## config.mk

```make
export PLATFORM = ihp-sg13g2
export DESIGN_NAME = mem_req_ctrl_flat
export DESIGN_NICKNAME = d
export VERILOG_FILES = /design/src/rtl/mem_req_ctrl_if.sv /design/src/rtl/mem_req_ctrl.sv /design/src/flat_wrapper.sv
export SDC_FILE = /design/constraint.sdc
export NUM_CORES = 1
export LEC_CHECK = 0
export BUFFER_PORTS_ARGS = -buffer_cell sg13g2_buf_4
export CAP_MARGIN = 20
export CORE_MARGIN = 24
export CORE_UTILIZATION = 51
export CTS_CLUSTER_DIAMETER = 40
export DETAILED_ROUTE_END_ITERATION = 8
export HOLD_SLACK_MARGIN = 0.05
export PLACE_DENSITY = 0.89
export SLEW_MARGIN = 25
export SYNTH_ARGS = -nofsm -noshare
export SYNTH_HDL_FRONTEND = slang
export SYNTH_SLANG_ARGS = --single-unit
```

## constraint.sdc

```tcl
create_clock -name clk -period 1.23 [get_ports clk]
set_clock_uncertainty 0.15 [all_clocks]
set_input_delay 0.1845 -clock clk [delete_from_list [all_inputs] [get_ports clk]]
set_output_delay 0.1845 -clock clk [all_outputs]
set_load 0.01 [all_outputs]
```

## src/rtl/mem_req_ctrl_if.sv

```systemverilog
// Request/response and memory-side signals of mem_req_ctrl.
// The slave modport is the controller; master is the client plus memory wrapper.
interface mem_req_ctrl_if #(
  parameter int DATA_W = 8,
  parameter int ADDR_W = 8
);
  logic              wr_req_vld_i;
  logic [ADDR_W-1:0] wr_req_addr_i;
  logic [DATA_W-1:0] wr_req_data_i;
  logic              wr_req_rdy_o;
  logic              rd_req_vld_i;
  logic [ADDR_W-1:0] rd_req_addr_i;
  logic              rd_req_rdy_o;
  logic              rd_rsp_vld_o;
  logic [DATA_W-1:0] rd_rsp_data_o;
  logic              rd_rsp_rdy_i;
  logic              mem_wr_vld_o;
  logic [DATA_W-1:0] mem_wr_data_o;
  logic [ADDR_W-1:0] mem_wr_addr_o;
  logic              mem_rd_vld_o;
  logic [ADDR_W-1:0] mem_rd_addr_o;
  logic              mem_wr_rdy_i;
  logic [DATA_W-1:0] mem_rd_data_i;
  logic              mem_rd_rdy_i;

  modport slave (
    input  wr_req_vld_i, wr_req_addr_i, wr_req_data_i,
    input  rd_req_vld_i, rd_req_addr_i, rd_rsp_rdy_i,
    input  mem_wr_rdy_i, mem_rd_data_i, mem_rd_rdy_i,
    output wr_req_rdy_o, rd_req_rdy_o, rd_rsp_vld_o, rd_rsp_data_o,
    output mem_wr_vld_o, mem_wr_data_o, mem_wr_addr_o, mem_rd_vld_o, mem_rd_addr_o
  );

  modport master (
    output wr_req_vld_i, wr_req_addr_i, wr_req_data_i,
    output rd_req_vld_i, rd_req_addr_i, rd_rsp_rdy_i,
    output mem_wr_rdy_i, mem_rd_data_i, mem_rd_rdy_i,
    input  wr_req_rdy_o, rd_req_rdy_o, rd_rsp_vld_o, rd_rsp_data_o,
    input  mem_wr_vld_o, mem_wr_data_o, mem_wr_addr_o, mem_rd_vld_o, mem_rd_addr_o
  );
endinterface

```

## src/rtl/mem_req_ctrl.sv

```systemverilog
// Arbitrates write/read requests onto a single-port SRAM (1-cycle read latency);
// reads return 2 cycles after acceptance through a FWFT FIFO; reads stall on FIFO credit.
module mem_req_ctrl #(
  parameter int DATA_W    = 8,
  parameter int ADDR_W    = 8,
  parameter int RSP_DEPTH = 4
) (
  input  logic           clk,
  input  logic           rst_n,
  mem_req_ctrl_if.slave  bus
);
  localparam int PW = $clog2(RSP_DEPTH);
  localparam int CW = PW + 2;

  logic              prio, prio_nxt;
  logic              inflight, inflight_nxt;
  logic [PW-1:0]     wptr, rptr;
  logic [PW:0]       occ;
  logic [DATA_W-1:0] rsp_mem [RSP_DEPTH];
  logic [CW-1:0]     pending;
  logic              write_ok, read_ok, wr_gnt, rd_gnt, push, pop, not_empty;

  always_comb begin
    pending  = {1'b0, occ} + {{(PW + 1){1'b0}}, inflight};
    write_ok = bus.wr_req_vld_i & bus.mem_wr_rdy_i;
    // Credit counts the read still in the memory pipe; pops give no same-cycle credit.
    read_ok  = bus.rd_req_vld_i & (pending < CW'(RSP_DEPTH));
    wr_gnt   = 1'b0;
    rd_gnt   = 1'b0;
    prio_nxt = prio;
    if (write_ok && read_ok) begin
      if (prio) rd_gnt = 1'b1;
      else      wr_gnt = 1'b1;
      prio_nxt = ~prio;
    end else begin
      wr_gnt = write_ok;
      rd_gnt = read_ok;
    end
    if (!rst_n) begin
      wr_gnt = 1'b0;
      rd_gnt = 1'b0;
    end
    not_empty    = (occ != '0);
    push         = bus.mem_rd_rdy_i & inflight;
    pop          = not_empty & bus.rd_rsp_rdy_i;
    inflight_nxt = rd_gnt | (inflight & ~bus.mem_rd_rdy_i);
  end

  assign bus.wr_req_rdy_o  = wr_gnt;
  assign bus.rd_req_rdy_o  = rd_gnt;
  assign bus.mem_wr_vld_o  = wr_gnt;
  assign bus.mem_rd_vld_o  = rd_gnt;
  assign bus.mem_wr_data_o = bus.wr_req_data_i;
  assign bus.mem_wr_addr_o = rd_gnt ? bus.rd_req_addr_i : bus.wr_req_addr_i;
  assign bus.mem_rd_addr_o = bus.mem_wr_addr_o;
  assign bus.rd_rsp_vld_o  = not_empty;
  assign bus.rd_rsp_data_o = not_empty ? rsp_mem[rptr] : '0;

  always_ff @(posedge clk or negedge rst_n) begin
    if (!rst_n) begin
      prio     <= 1'b0;
      inflight <= 1'b0;
      wptr     <= '0;
      rptr     <= '0;
      occ      <= '0;
    end else begin
      prio     <= prio_nxt;
      inflight <= inflight_nxt;
      if (push) wptr <= wptr + 1'b1;
      if (pop)  rptr <= rptr + 1'b1;
      case ({push, pop})
        2'b10:   occ <= occ + 1'b1;
        2'b01:   occ <= occ - 1'b1;
        default: occ <= occ;
      endcase
    end
  end

  always_ff @(posedge clk) begin
    if (push) rsp_mem[wptr] <= bus.mem_rd_data_i;
  end
endmodule

```

## src/flat_wrapper.sv

```systemverilog
// flat-port wrapper written by rule: the top's interface ports become plain ports
module mem_req_ctrl_flat 
#(
  parameter int DATA_W    = 8,
  parameter int ADDR_W    = 8,
  parameter int RSP_DEPTH = 4
)
  (clk, rst_n, bus_wr_req_vld_i, bus_wr_req_addr_i, bus_wr_req_data_i, bus_rd_req_vld_i, bus_rd_req_addr_i, bus_rd_rsp_rdy_i, bus_mem_wr_rdy_i, bus_mem_rd_data_i, bus_mem_rd_rdy_i, bus_wr_req_rdy_o, bus_rd_req_rdy_o, bus_rd_rsp_vld_o, bus_rd_rsp_data_o, bus_mem_wr_vld_o, bus_mem_wr_data_o, bus_mem_wr_addr_o, bus_mem_rd_vld_o, bus_mem_rd_addr_o);
  mem_req_ctrl_if #(.DATA_W(DATA_W), .ADDR_W(ADDR_W)) bus_i ();
  input  logic clk;
  input  logic rst_n;
  input wire logic [$bits(bus_i.wr_req_vld_i)-1:0] bus_wr_req_vld_i;
  input wire logic [$bits(bus_i.wr_req_addr_i)-1:0] bus_wr_req_addr_i;
  input wire logic [$bits(bus_i.wr_req_data_i)-1:0] bus_wr_req_data_i;
  input wire logic [$bits(bus_i.rd_req_vld_i)-1:0] bus_rd_req_vld_i;
  input wire logic [$bits(bus_i.rd_req_addr_i)-1:0] bus_rd_req_addr_i;
  input wire logic [$bits(bus_i.rd_rsp_rdy_i)-1:0] bus_rd_rsp_rdy_i;
  input wire logic [$bits(bus_i.mem_wr_rdy_i)-1:0] bus_mem_wr_rdy_i;
  input wire logic [$bits(bus_i.mem_rd_data_i)-1:0] bus_mem_rd_data_i;
  input wire logic [$bits(bus_i.mem_rd_rdy_i)-1:0] bus_mem_rd_rdy_i;
  output wire logic [$bits(bus_i.wr_req_rdy_o)-1:0] bus_wr_req_rdy_o;
  output wire logic [$bits(bus_i.rd_req_rdy_o)-1:0] bus_rd_req_rdy_o;
  output wire logic [$bits(bus_i.rd_rsp_vld_o)-1:0] bus_rd_rsp_vld_o;
  output wire logic [$bits(bus_i.rd_rsp_data_o)-1:0] bus_rd_rsp_data_o;
  output wire logic [$bits(bus_i.mem_wr_vld_o)-1:0] bus_mem_wr_vld_o;
  output wire logic [$bits(bus_i.mem_wr_data_o)-1:0] bus_mem_wr_data_o;
  output wire logic [$bits(bus_i.mem_wr_addr_o)-1:0] bus_mem_wr_addr_o;
  output wire logic [$bits(bus_i.mem_rd_vld_o)-1:0] bus_mem_rd_vld_o;
  output wire logic [$bits(bus_i.mem_rd_addr_o)-1:0] bus_mem_rd_addr_o;
  assign bus_i.wr_req_vld_i = bus_wr_req_vld_i;
  assign bus_i.wr_req_addr_i = bus_wr_req_addr_i;
  assign bus_i.wr_req_data_i = bus_wr_req_data_i;
  assign bus_i.rd_req_vld_i = bus_rd_req_vld_i;
  assign bus_i.rd_req_addr_i = bus_rd_req_addr_i;
  assign bus_i.rd_rsp_rdy_i = bus_rd_rsp_rdy_i;
  assign bus_i.mem_wr_rdy_i = bus_mem_wr_rdy_i;
  assign bus_i.mem_rd_data_i = bus_mem_rd_data_i;
  assign bus_i.mem_rd_rdy_i = bus_mem_rd_rdy_i;
  assign bus_wr_req_rdy_o = bus_i.wr_req_rdy_o;
  assign bus_rd_req_rdy_o = bus_i.rd_req_rdy_o;
  assign bus_rd_rsp_vld_o = bus_i.rd_rsp_vld_o;
  assign bus_rd_rsp_data_o = bus_i.rd_rsp_data_o;
  assign bus_mem_wr_vld_o = bus_i.mem_wr_vld_o;
  assign bus_mem_wr_data_o = bus_i.mem_wr_data_o;
  assign bus_mem_wr_addr_o = bus_i.mem_wr_addr_o;
  assign bus_mem_rd_vld_o = bus_i.mem_rd_vld_o;
  assign bus_mem_rd_addr_o = bus_i.mem_rd_addr_o;
  mem_req_ctrl #(.DATA_W(DATA_W), .ADDR_W(ADDR_W), .RSP_DEPTH(RSP_DEPTH)) u_core (.clk(clk), .rst_n(rst_n), .bus(bus_i));
endmodule
```

# Yosys cells after proc, flatten, opt, wreduce, memory -nomap -nowiden

Memory sizes are Yosys's and may differ from the RTL's.
Index checks and enable logic that the tools add are counted.

RAM bits: 32
Memories: 1
Register bits: 9
Input bits: 39
Output and inout port bits: 37

Memory list:

| name           | words | bits a word | read ports | clocked after Yosys merged registers in | write ports | line               | RTL |
|---|---|---|---|---|---|---|---|
| u_core.rsp_mem | 4     | 8           | 1          | 0                                       | 1           | mem_req_ctrl.sv:19 | `logic [DATA_W-1:0] rsp_mem [RSP_DEPTH];` |

$add $sub $neg: 5
Bitwise gates (word level): 8
Muxes and demuxes: 11
Equality and inequality tests: 2
Reductions and logical operators: 3
$lt $le $gt $ge: 1

Operators by type and width:

| cell                                                | number |
|---|---|
| two-way mux 8 bit                                   | 2 |
| two-way mux 1 bit                                   | 8 |
| one-hot mux 3 bit (2 select lines)                  | 1 |
| AND 1 bit                                           | 5 |
| adder 2 x 1 -> 2 bit, second input constant         | 2 |
| adder 3 x 1 -> 4 bit                                | 1 |
| < comparator 4 x 3 -> 1 bit, second input constant  | 1 |
| adder 3 x 1 -> 3 bit, second input constant         | 1 |
| nonzero test 3 bit                                  | 1 |
| subtractor 3 x 1 -> 3 bit, second input constant    | 1 |
| equality test 2 x 1 -> 1 bit, second input constant | 1 |
| equality test 2 bit, second input constant          | 1 |
| inverter 1 bit                                      | 2 |
| nonzero test 2 bit                                  | 1 |
| logical AND 1 bit                                   | 1 |
| OR 1 bit                                            | 1 |

# Longest topological paths before layout

Gate-level depths: netlist of run 1.

Depth in word-level cells: 7
Mapped depth: 6
Depth with buffers taken out: 4

# Least setup slack after synthesis of run 1

Ideal clock, no wire load.

Kind: register to output
Start: reg u_core.occ[0]
End: out bus_mem_wr_addr_o[0]
Path slack: 0.028 ns
Data required time: 0.896 ns
Arrival time: 0.868 ns
Cell stages (with the launch flop): 7
Cell sequence: dfrbpq_1 and2_1 a21oi_2 nand3_1 buf_4 mux2_1 buf_1

Cells in the longest elaborated chain, start to end: 7

RTL lines:

| what                          | line               | RTL |
|---|---|---|
| start: declaration            | mem_req_ctrl.sv:18 | `logic [PW:0] occ;` |
| start signal: assignment      | mem_req_ctrl.sv:72 | `2'b10: occ <= occ + 1'b1;` |
| start signal: assignment      | mem_req_ctrl.sv:73 | `2'b01: occ <= occ - 1'b1;` |
| adder 3 x 1 -> 4 bit *        | mem_req_ctrl.sv:24 | `pending = {1'b0, occ} + {{(PW + 1){1'b0}}, inflight};` |
| < comparator 4 x 3 -> 1 bit * | mem_req_ctrl.sv:27 | `read_ok = bus.rd_req_vld_i & (pending < CW'(RSP_DEPTH));` |
| AND 1 bit *                   | mem_req_ctrl.sv:27 |  |
| logical AND 1 bit             | mem_req_ctrl.sv:31 | `if (write_ok && read_ok) begin` |
| two-way mux 1 bit *           | mem_req_ctrl.sv:31 |  |
| two-way mux 1 bit *           | mem_req_ctrl.sv:39 | `if (!rst_n) begin` |
| two-way mux 8 bit *           | mem_req_ctrl.sv:54 | `assign bus.mem_wr_addr_o = rd_gnt ? bus.rd_req_addr_i : bus.wr_req_addr_i;` |
| end: declaration              | flat_wrapper.sv:27 | `output wire logic [$bits(bus_i.mem_wr_addr_o)-1:0] bus_mem_wr_addr_o;` |

Mark *: on every way between the ends. The rest lies on a longest branch, timed or not.

# Worst setup path in the final report of run 1

Start: reg u_core.occ[2]
End: out bus_mem_wr_addr_o[3]

The elaborated chain is that of the path after synthesis.

==> results.ini, run 1 <==
[global_route]
antenna_found_initial=0
grtUsagemetal3_pct=8.34
grt_max_degree=9
use_metal2_pct=16.9
grt_busiest_layer=Metal2
use_metal4_pct=0.104
grt_pass1_wl_um=11500
grt_pass1_vias=1635
track_usage_pct=6.08
overflow=0

[die]
io_pins=76
num_rows=21
start_util_pct=55.0
coreArea_sq_um=6780
die_h_um=134
die-area_sq_um=17800
fp.dieW_um=134
taps=0

[cells_and_area]
regArea_sq_um=2010
multiInputGateArea_sq_um=1530
nNetsFinal=311
layout-drive-gt1-share_pct=32.5
area_growth_pct=43.0
n_antenna_cell=0
fillCellCount=241

[timing]
drv_fanout=0
finalCritPeriodShare_pct=118
tightest_slew_ns=0.169
grt_setup_unrepaired=true
finalSetupViolCount=28
timing.fmax_ghz=0.688
min_period_ns=1.45
finalWorstSetupSlack_ns=-0.223
slew_violations=0
fin_tns_setup_ns=-4.40
slew_headroom_pct=93.2
hold_viol=0

[clock_network]
insertion_delay_ns=0.22
cts_buffers=9
cts.sinks=41
cts_tree=done
cts_max_level=3
cts_root_buffer=buf_4
path_clk_slew_ns=0.05
cts_buffer_depth=2

[route]
ant_nets=0
detail_route.wl_per_cell_um=27.5
wl_metal4_um=71
route.detailed.drc=0
first_iter_violations=52
wl_metal3_um=2860
via_per_inst=5.17
vias=1431
wl_metal2_um=4680
routed_wirelength_um=7620
firstDrtPassIters=4

[yosys]
ys_seq_elements=41
syn_area_per_cell_sq_um=23.3
syn-cell-area_sq_um=3730
synth-seq-area-share_pct=53.8
ys_types=27
ys_warn_count=1
netlist_instances=160

[worst_setup_path]
critical-path-max-stage-delay_ns=0.19
critical_path_arrival_ns=1.12
critPathRequiredTime_ns=0.90
crit_path_top_delay_cell=dfrbpq_2
end_kind=primary output
crit_type=reg2out
crit_fanout=8
start_kind=flip-flop
worst_path_most_repeated_cell=buf_8
crit_chain=nand2b_1 > a21oi_2 > nand3_1 > buf_8 > mux2_2 > buf_8

[placement]
portBuffers=59
dpl.hpwl_um=5580
place_ws_ns=-0.0427
place_congestion=0.558

[power_and_ir_drop]
power_density_nw_per_um2=1030
p_leak_nw=145
vdd.ir_drop.worst_mv=5.20
finalPower_mw=5.47

[status]
status=complete, but fails checks
violations=negative setup slack

[min_path]
hp-class=in2reg

[job]
max_cap_viol_count=0

-- metal layers --
layer	vias up	share of wire [%]
Metal5	-	0
Metal4	0	0.93
Metal3	18	38
Metal2	627	62
Metal1	786	-
-- registers in the layout, summed over array words and instances, names as in the netlist --
signal           flops
u_core.inflight      1
u_core.wptr          2
u_core.prio          1
u_core.rptr          2
u_core.rsp_mem      32
u_core.occ           3
-- critical path, delay by kind of cell, from the launching register on --
family,cells,cell delay [ns]
flip-flops,1,0.19
AND/OR/NAND/NOR,2,0.24
multiplexers,1,0.17
buffers and inverters,2,0.22
AO/OA/AOI/OAI,1,0.08
-- stage by stage --
| stage | area, sq um | hold WS, ns | instances | utilization [%] |
|---|---|---|---|---|
| after detailed placement | 4810 | 0.137 | 246 | 70.9 |
| after floorplan | 3960 | 0.108 | 191 | - |
| final | 5340 | 0.123 | 277 | 78.7 |
| after CTS | 5290 | 0.114 | 276 | 77.9 |
| after global routing | 5340 | 0.111 | 277 | 78.7 |
| after global placement | 4810 | 0.134 | 246 | 70.9 |
-- power by group --
group	total (mW)	switching [mW]	internal, mW
combinational	1.97	0.656	1.31
sequential	2.92	0.245	2.67
clock	0.590	0.305	0.286
total	5.47	1.21	4.27
-- cells by family (layout without fill, tap and decap cells) --
kind of cell | after synthesis | after routing | share of synthesized area, %
mux | 49 | 49 | 28.1
flops | 41 | 41 | 53.8
compound gates | 7 | 7 | 1.99
other cells | 1 | 32 | 0.194
simple gates | 29 | 29 | 7.83
xor+xnor | 7 | 7 | 2.72
buf+inv | 26 | 112 | 5.35
-- worst paths after layout --
path	end	slack (ns)	cells after the start	start
setup / recovery	bus_mem_wr_addr_o[3]	-0.22	6	u_core.occ[2]$_DFFE_PN0P_
hold / removal	u_core.wptr[1]$_DFFE_PN0P_	0.12	4	bus_mem_rd_rdy_i
setup reg to reg	u_core.rsp_mem[2][4]$_DFFE_PP_	0.12	4	u_core.inflight$_DFF_PN0_
hold reg to reg	u_core.prio$_DFFE_PN0P_	0.17	1	u_core.prio$_DFFE_PN0P_
max in group asynchronous	u_core.prio$_DFFE_PN0P_	0.44	2	rst_n
min in group asynchronous	u_core.occ[0]$_DFFE_PN0P_	0.17	2	rst_n
-- cell type report --
type,instances,area share (%)
flip-flops and latches,41,37.7
inverters,3,0.340
clock buffers,9,2.45
clock inverters,7,0.714
tie cells,32,4.35
multi-input cells,92,28.6
repair buffers,93,25.8
-- cells in the final DEF (no fill, tap or decap), drive strengths merged, types with 2 or more instances in the layout --
cell / n
nand3: 5
xnor2: 7
nor2: 2
dlygate4sd3: 13
nand2: 2
buf: 89
and2: 10
nand3b: 2
mux2: 41
dfrbpq: 41
tiehi: 32
inv: 10
nor3: 3
mux4: 8
a21oi: 5
-- timing repair --
item                                    4_1_cts  5_1_grt
resized for setup                            14        8
gates cloned                                  0        0
setup buffers                                 2        2
endpoints found under the setup margin       29       29
hold endpoints to repair                     41        0
hold buffers                                 13        0
pin swaps                                     2        3
-- cells in the mapped netlist --
cell type,instances,share of area [%]
inv_1,3,0.44
nor2b_1,1,0.24
nor3_2,2,0.88
and2_1,10,2.4
or2_1,1,0.24
a21oi_1,4,0.97
tiehi,1,0.19
buf_2,1,0.24
nand2_2,1,0.29
xnor2_1,7,2.7
nand3b_1,2,0.68
or3_1,1,0.34
a21oi_2,1,0.39
nor3_1,1,0.24
buf_4,2,0.78
nor2_1,1,0.19
and3_1,1,0.34
nor2_2,1,0.29
mux2_1,41,20
nand2_1,1,0.19
a221oi_1,1,0.39
nand3_1,5,1.2
mux4_1,8,8.2
o21ai_1,1,0.24
buf_1,20,3.9
nand2b_1,1,0.24
dfrbpq_1,41,54
(Power assumes the default switching activity.)
==> run 2, diff against run 1 <==
Settings changed: BUFFER_PORTS_ARGS -buffer_cell sg13g2_buf_4 to -buffer_cell sg13g2_buf_2.
==> run 2 against run 1 <==
The flow still finishes with violations (negative setup slack). Non-clock buffer count shrank 1. Clock power grew 2%. Final cell count shrank 0.36%. Worst setup slack gained 0.021 ns. Critical path depth is the same. Largest power group unchanged.
==> results.ini, run 2 (synthesis results as in run 1) <==
[status]
status=complete, but fails checks  ; unchanged
violations=negative setup slack  ; unchanged

[job]
max_cap_viol_count=0  ; unchanged

[clock_network]
path_clk_slew_ns=0.05  ; about the same
cts_root_buffer=buf_4  ; unchanged
cts_tree=done  ; unchanged
cts_buffer_depth=2  ; unchanged
cts_buffers=9  ; unchanged
cts.sinks=41  ; unchanged
cts_max_level=3  ; unchanged
insertion_delay_ns=0.23  ; was 0.22 ns

[cells_and_area]
layout-drive-gt1-share_pct=31.2  ; was 32.5%
reg_top3=u_core.rsp_mem (32), u_core.occ (3)  ; unchanged
layout.cells.non_filler=276  ; was 277
layout_common_cells=buf_2 (61), mux2_1 (41), dfrbpq_1 (41)  ; was buf_4 (64), dfrbpq_1 (40), mux2_1 (39)
area_growth_pct=31.6  ; was 43.0%
nNetsFinal=310  ; was 311
final_core_util_pct=72.4  ; was 78.7%
n_antenna_cell=0  ; unchanged
largest_reg_flops=32  ; unchanged
top_register=u_core.rsp_mem  ; unchanged
fillCellCount=283  ; was 241
mostFrequentLayoutCell=buf_2  ; was buf_4

[worst_setup_path]
critPathRequiredTime_ns=0.90  ; about the same
crit_type=reg2out  ; unchanged
start_kind=flip-flop  ; unchanged
end_kind=primary output  ; unchanged
critical_path_arrival_ns=1.10  ; was 1.12 ns
crit_fanout=8  ; unchanged
ff2ff_path_depth=4  ; unchanged

[timing]
min_period_ns=1.43  ; was 1.45 ns
drv_fanout=0  ; unchanged
finalCritPeriodShare_pct=116  ; was 118%
slew_headroom_pct=93.8  ; was 93.2%
finalWorstSetupSlack_ns=-0.202  ; was -0.223 ns
finalSetupViolCount=27  ; was 28
tightest_slew_ns=0.157  ; was 0.169 ns
grt_setup_unrepaired=true  ; unchanged
hold_viol=0  ; unchanged
slew_violations=0  ; unchanged
timing.fmax_ghz=0.698  ; was 0.688 GHz

[placement]
place_congestion=0.562  ; was 0.558
dpl.hpwl_um=5320  ; was 5580 um
place_inst=244  ; was 246
portBuffers=59  ; unchanged
place_ws_ns=0.000911  ; was -0.0427 ns

[global_route]
grt_pass1_wl_um=10500  ; was 11500 um
grt_pass1_vias=1577  ; was 1635
antenna_found_initial=0  ; unchanged
overflow=0  ; unchanged
grt_max_degree=9  ; unchanged
track_usage_pct=5.47  ; was 6.08%

[power_and_ir_drop]
power_density_nw_per_um2=1060  ; was 1030 nW/um^2
p_leak_nw=157  ; was 145 nW
finalPower_mw=5.20  ; was 5.47 mW
vdd.ir_drop.worst_mv=8.89  ; was 5.20 mV

[die]
coreArea_sq_um=6780  ; unchanged
io_pins=76  ; unchanged
die_h_um=134  ; unchanged
die-area_sq_um=17800  ; unchanged
taps=0  ; unchanged
fp.dieW_um=134  ; unchanged
num_rows=21  ; unchanged
start_util_pct=55.0  ; unchanged

[route]
routed_wirelength_um=6890  ; was 7620 um
via_per_inst=5.20  ; was 5.17
wl_metal4_um=120  ; was 71 um
ant_nets=0  ; unchanged
detail_route.wl_per_cell_um=25.0  ; was 27.5 um
vias=1436  ; was 1431
route.detailed.drc=0  ; unchanged
firstDrtPassIters=4  ; unchanged
wl_metal3_um=2780  ; was 2860 um
wl_metal2_um=3990  ; was 4680 um
first_iter_violations=81  ; was 52

[min_path]
hp-class=in2reg  ; unchanged
hold_depth=3  ; was 4

[run 2: layer usage]
metal,part of all wire (%),GRT usage (%)
Metal3,40,8.18
Metal5,0,0
Metal4,1.7,0.104
Metal2,58,14.3
[run 2: final cells by class]
cell class	count	area, sq um	share of cell area [%]
Tie cell	32	232	4.73
Inverter	3	18.1	0.370
Multi-Input combinational cell	92	1530	31.1
Clock buffer	9	131	2.66
Sequential cell	41	2010	40.9
Timing Repair Buffer	92	956	19.5
Clock inverter	7	38.1	0.776
[run 2: timing repair]
item,in CTS,in global routing
hold buffers,13,0
endpoints found under the hold margin,37,0
endpoints found under the setup margin,27,30
setup buffers,3,1
resized for setup,5,2
pin swaps,2,1
[run 2: worst max-delay path: stages, from the launching register on]
cell and delay [ns]:
dfrbpq_1 0.18, and2_2 0.09, a21oi_2 0.08, nand3_1 0.13, buf_4 0.14, mux2_1 0.15
buf_2 0.10
[run 2: path summary, 6_finish.rpt]
check                                                 end  slack (ns)                       from
max reg2reg                u_core.rsp_mem[2][2]$_DFFE_PP_        0.13  u_core.inflight$_DFF_PN0_
max in group asynchronous       u_core.occ[1]$_DFFE_PN0P_        0.58                      rst_n
min                            u_core.wptr[1]$_DFFE_PN0P_        0.06           bus_mem_rd_rdy_i
max                                  bus_mem_wr_addr_o[3]       -0.20  u_core.occ[0]$_DFFE_PN0P_
min reg2reg                       u_core.prio$_DFFE_PN0P_        0.16    u_core.prio$_DFFE_PN0P_
min in group asynchronous         u_core.prio$_DFFE_PN0P_        0.15                      rst_n
[run 2: where the power goes]
group          total (mW)  internal (mW)  switching, mW
clock network       0.601          0.286          0.315
registers            2.92           2.67          0.249
logic                1.68           1.08          0.598
total                5.20           4.04           1.16
[run 2: metrics by stage]
stage / TNS (ns) / cell area (sq um) / hold WS [ns]
after global routing: -6.87 / 4910 / 0.0508
after detailed placement: 0 / 4470 / 0.134
after global placement: 0 / 4470 / 0.131
after floorplan: 0 / 3960 / 0.108
final: -4.05 / 4910 / 0.0572
after CTS: -4.42 / 4910 / 0.0528
==> run 3, diff against run 2 <==
--- a/config.mk
+++ b/config.mk
@@ -7,2 +7,3 @@
 export LEC_CHECK = 0
+export ABC_AREA = 1
 export BUFFER_PORTS_ARGS = -buffer_cell sg13g2_buf_2
@@ -10,3 +11,3 @@
 export CORE_MARGIN = 24
-export CORE_UTILIZATION = 51
+export CORE_UTILIZATION = 52
 export CTS_CLUSTER_DIAMETER = 40
==> constraint.sdc (replaced) <==
create_clock -name clk -period 1.23 [get_ports clk]
set_clock_uncertainty 0.15 [all_clocks]
set_input_delay 0.0615 -clock clk [delete_from_list [all_inputs] [get_ports clk]]
set_output_delay 0.0615 -clock clk [all_outputs]
set_load 0.01 [all_outputs]
==> run 3 against run 2 <==
The run still ends with negative setup slack unresolved. Worst hold slack worse by 0.035 ns. Synthesized area up 7.0%. Combinational power up 11%. Global-route usage up 1.2 points. Critical endpoint is now bus_mem_rd_addr_o[4].
==> results.ini, run 3 <==
[clock_network]
cts_buffer_depth=2  ; unchanged
cts_max_level=3  ; unchanged
cts.sinks=41  ; unchanged
path_clk_slew_ns=0.04  ; was 0.05 ns
insertion_delay_ns=0.23  ; about the same
cts_root_buffer=buf_4  ; unchanged
cts_buffers=9  ; unchanged
cts_tree=done  ; unchanged

[route]
first_iter_violations=132  ; was 81
ant_nets=0  ; unchanged
firstDrtPassIters=4  ; unchanged
routed_wirelength_um=8890  ; was 6890 um
via_per_inst=5.22  ; was 5.20
detail_route.wl_per_cell_um=22.2  ; was 25.0 um
vias=2089  ; was 1436
route.detailed.drc=0  ; unchanged

[global_route]
overflow=0  ; unchanged
antenna_found_initial=0  ; unchanged
grt_pass1_wl_um=13300  ; was 10500 um
grt_pass1_vias=2102  ; was 1577
grt_max_degree=9  ; unchanged
track_usage_pct=6.68  ; was 5.47%

[worst_setup_path]
r2r-end=u_core.rsp_mem[1][2]$_DFFE_PP_  ; was u_core.rsp_mem[2][2]$_DFFE_PP_
start_kind=flip-flop  ; unchanged
end_kind=primary output  ; unchanged
crit_type=reg2out  ; unchanged
ff2ff_path_depth=6  ; was 4
critPathRequiredTime_ns=1.02  ; was 0.90 ns
r2r_setup_slack_ns=0.07  ; was 0.13 ns
critical_path_arrival_ns=1.05  ; was 1.10 ns
crit_fanout=8  ; unchanged
r2r_start=u_core.inflight$_DFF_PN0_  ; unchanged

[power_and_ir_drop]
switching_share_pct=28.6  ; was 22.4%
vdd.ir_drop.worst_mv=10.9  ; was 8.89 mV
pwr-share-seq_pct=54.0  ; was 56.2%
power_frac_comb_pct=34.9  ; was 32.3%
p_sw_mw=1.53  ; was 1.16 mW
power_density_nw_per_um2=1000  ; was 1060 nW/um^2
finalPower_mw=5.35  ; was 5.20 mW
p_leak_nw=164  ; was 157 nW
p_int_mw=3.82  ; was 4.04 mW
clock_power_share_pct=11.1  ; was 11.6%

[yosys]
ys_types=22  ; was 27
synthTopCellsByArea=dfrbpq_1 (50%), o21ai_1 (9.5%), nand2_1 (7.8%), a21oi_1 (5.4%), inv_1 (4.8%)  ; was dfrbpq_1 (54%), mux2_1 (20%), mux4_1 (8.2%), buf_1 (3.9%), xnor2_1 (2.7%)
syn_area_per_cell_sq_um=14.6  ; was 23.3 sq um
syn-cell-area_sq_um=4000  ; was 3730 sq um
synthFlopType=dfrbpq_1  ; unchanged
ys_warn_count=1  ; unchanged
yosysMostFrequentCell=nand2_1
yosysTopAreaCell=dfrbpq_1  ; unchanged
synth_top_area_share_pct=50.3  ; was 53.8%
ys_seq_elements=41  ; unchanged
netlist_instances=274  ; was 160
synth_commonest_cells=nand2_1 (43), o21ai_1 (42), dfrbpq_1 (41)  ; was dfrbpq_1 (41), mux2_1 (41), buf_1 (20)
synth-seq-area-share_pct=50.3  ; was 53.8%

[cells_and_area]
top_register=u_core.rsp_mem  ; unchanged
n_antenna_cell=0  ; unchanged
area_growth_pct=33.2  ; was 31.6%
fillCellCount=308  ; was 283
layout_common_cells=buf_2 (64), o21ai_1 (42), nand2_1 (40)  ; was buf_2 (61), mux2_1 (41), dfrbpq_1 (41)
mostFrequentLayoutCell=buf_2  ; unchanged
reg_top3=u_core.rsp_mem (32), u_core.occ (3)  ; unchanged
final_core_util_pct=73.3  ; was 72.4%
nNetsFinal=434  ; was 310
layout-drive-gt1-share_pct=27.0  ; was 31.2%
largest_reg_flops=32  ; unchanged

[die]
taps=0  ; unchanged
die_h_um=136  ; was 134 um
num_rows=22  ; was 21
coreArea_sq_um=7260  ; was 6780 sq um
io_pins=76  ; unchanged
start_util_pct=55.0  ; about the same
die-area_sq_um=18400  ; was 17800 sq um
fp.dieW_um=136  ; was 134 um

[placement]
place_congestion=0.594  ; was 0.562
place_ws_ns=0.0569  ; was 0.000911 ns
dpl.hpwl_um=6620  ; was 5320 um
portBuffers=59  ; unchanged

[timing]
slew_headroom_pct=92.3  ; was 93.8%
finalWorstSetupSlack_ns=-0.0276  ; was -0.202 ns
drv_fanout=0  ; unchanged
grt_setup_unrepaired=true  ; unchanged
hold_viol=0  ; unchanged
fin_tns_setup_ns=-0.0873  ; was -4.05 ns
tightest_slew_ns=0.194  ; was 0.157 ns
finalSetupViolCount=8  ; was 27
slew_violations=0  ; unchanged
finalCritPeriodShare_pct=102  ; was 116%
holdWs_ns=0.0224  ; was 0.0572 ns
min_period_ns=1.26  ; was 1.43 ns
timing.fmax_ghz=0.795  ; was 0.698 GHz

[job]
max_cap_viol_count=0  ; unchanged

[min_path]
hp-class=in2reg  ; unchanged
holdPathEnd=u_core.inflight$_DFF_PN0_  ; was u_core.wptr[1]$_DFFE_PN0P_
hold_depth=6  ; was 3
hp-start=bus_rd_req_vld_i  ; was bus_mem_rd_rdy_i

[status]
violations=negative setup slack  ; unchanged
status=complete, but fails checks  ; unchanged

## run 3: how the worst max path moves through the flow
stage	start	slack, ns	endpoint
final	u_core.occ[1]$_DFFE_PN0P_	-0.03	bus_mem_rd_addr_o[4]
after global routing	u_core.prio$_DFFE_PN0P_	-0.11	bus_mem_rd_addr_o[4]
after CTS	u_core.occ[2]$_DFFE_PN0P_	-0.04	bus_mem_rd_addr_o[4]
after detailed placement	u_core.inflight$_DFF_PN0_	0.06	u_core.rsp_mem[1][2]$_DFFE_PP_
after global placement	u_core.inflight$_DFF_PN0_	0.12	u_core.rsp_mem[1][2]$_DFFE_PP_
after floorplan	u_core.occ[2]$_DFFE_PN0P_	0.16	bus_mem_wr_addr_o[0]
## run 3: kinds of logic after synthesis
group	synth area share, %
compound gates	16.1
xor+xnor	2.54
buf+inv	12.1
other cells	0.182
flops	50.3
simple gates	18.8
## run 3: area by class of cell
| type | instances | area, sq um | area share [%] |
|---|---|---|---|
| clock buffers | 9 | 131 | 2.45 |
| clock inverters | 7 | 38.1 | 0.716 |
| inverters | 37 | 227 | 4.26 |
| multi-input cells | 166 | 1520 | 28.6 |
| flip-flops and latches | 41 | 2020 | 37.9 |
| tie cells | 32 | 232 | 4.36 |
| repair buffers | 108 | 1150 | 21.7 |
## run 3: worst max-delay path: stages (launching register included)
cell,delay (ns)
dfrbpq_2,0.20
nand2_2,0.05
inv_2,0.03
a21oi_2,0.07
nand2_2,0.10
buf_8,0.11
o21ai_1,0.12
buf_2,0.13
## run 3: power groups by stage
stage / logic (mW) / clock network, mW / registers, mW
6_report: 1.87 / 0.595 / 2.89
5_1_grt: 2.07 / 0.669 / 2.93
4_1_cts: 1.76 / 0.612 / 2.87
3_5_place_dp: 1.61 / 0 / 2.88
3_3_place_gp: 1.56 / 0 / 2.85
2_1_floorplan: 1.11 / 0 / 2.81
## run 3: routing by layer
| layer | wire (um) | up-vias | global-route usage [%] | part of all wire (%) |
|---|---|---|---|---|
| Metal1 | - | 1100 | - | - |
| Metal2 | 4490 | 924 | 16.4 | 51 |
| Metal3 | 4010 | 65 | 10.8 | 45 |
| Metal4 | 391 | 0 | 0.204 | 4.4 |
| Metal5 | 0 | - | 0 | 0 |
## run 3: timing repair
action | in CTS | in global routing
endpoints found under the hold margin | 52 | 0
resized for setup | 18 | 18
hold buffers | 21 | 0
setup endpoints to repair | 24 | 34
pin swaps | 4 | 7
setup buffers | 6 | 5
## run 3: per-stage QoR
| stage | cell area [sq um] | cells |
|---|---|---|
| after floorplan | 4220 | 305 |
| after global placement | 4610 | 353 |
| after detailed placement | 4610 | 353 |
| after CTS | 5240 | 396 |
| after global routing | 5320 | 400 |
| final | 5320 | 400 |
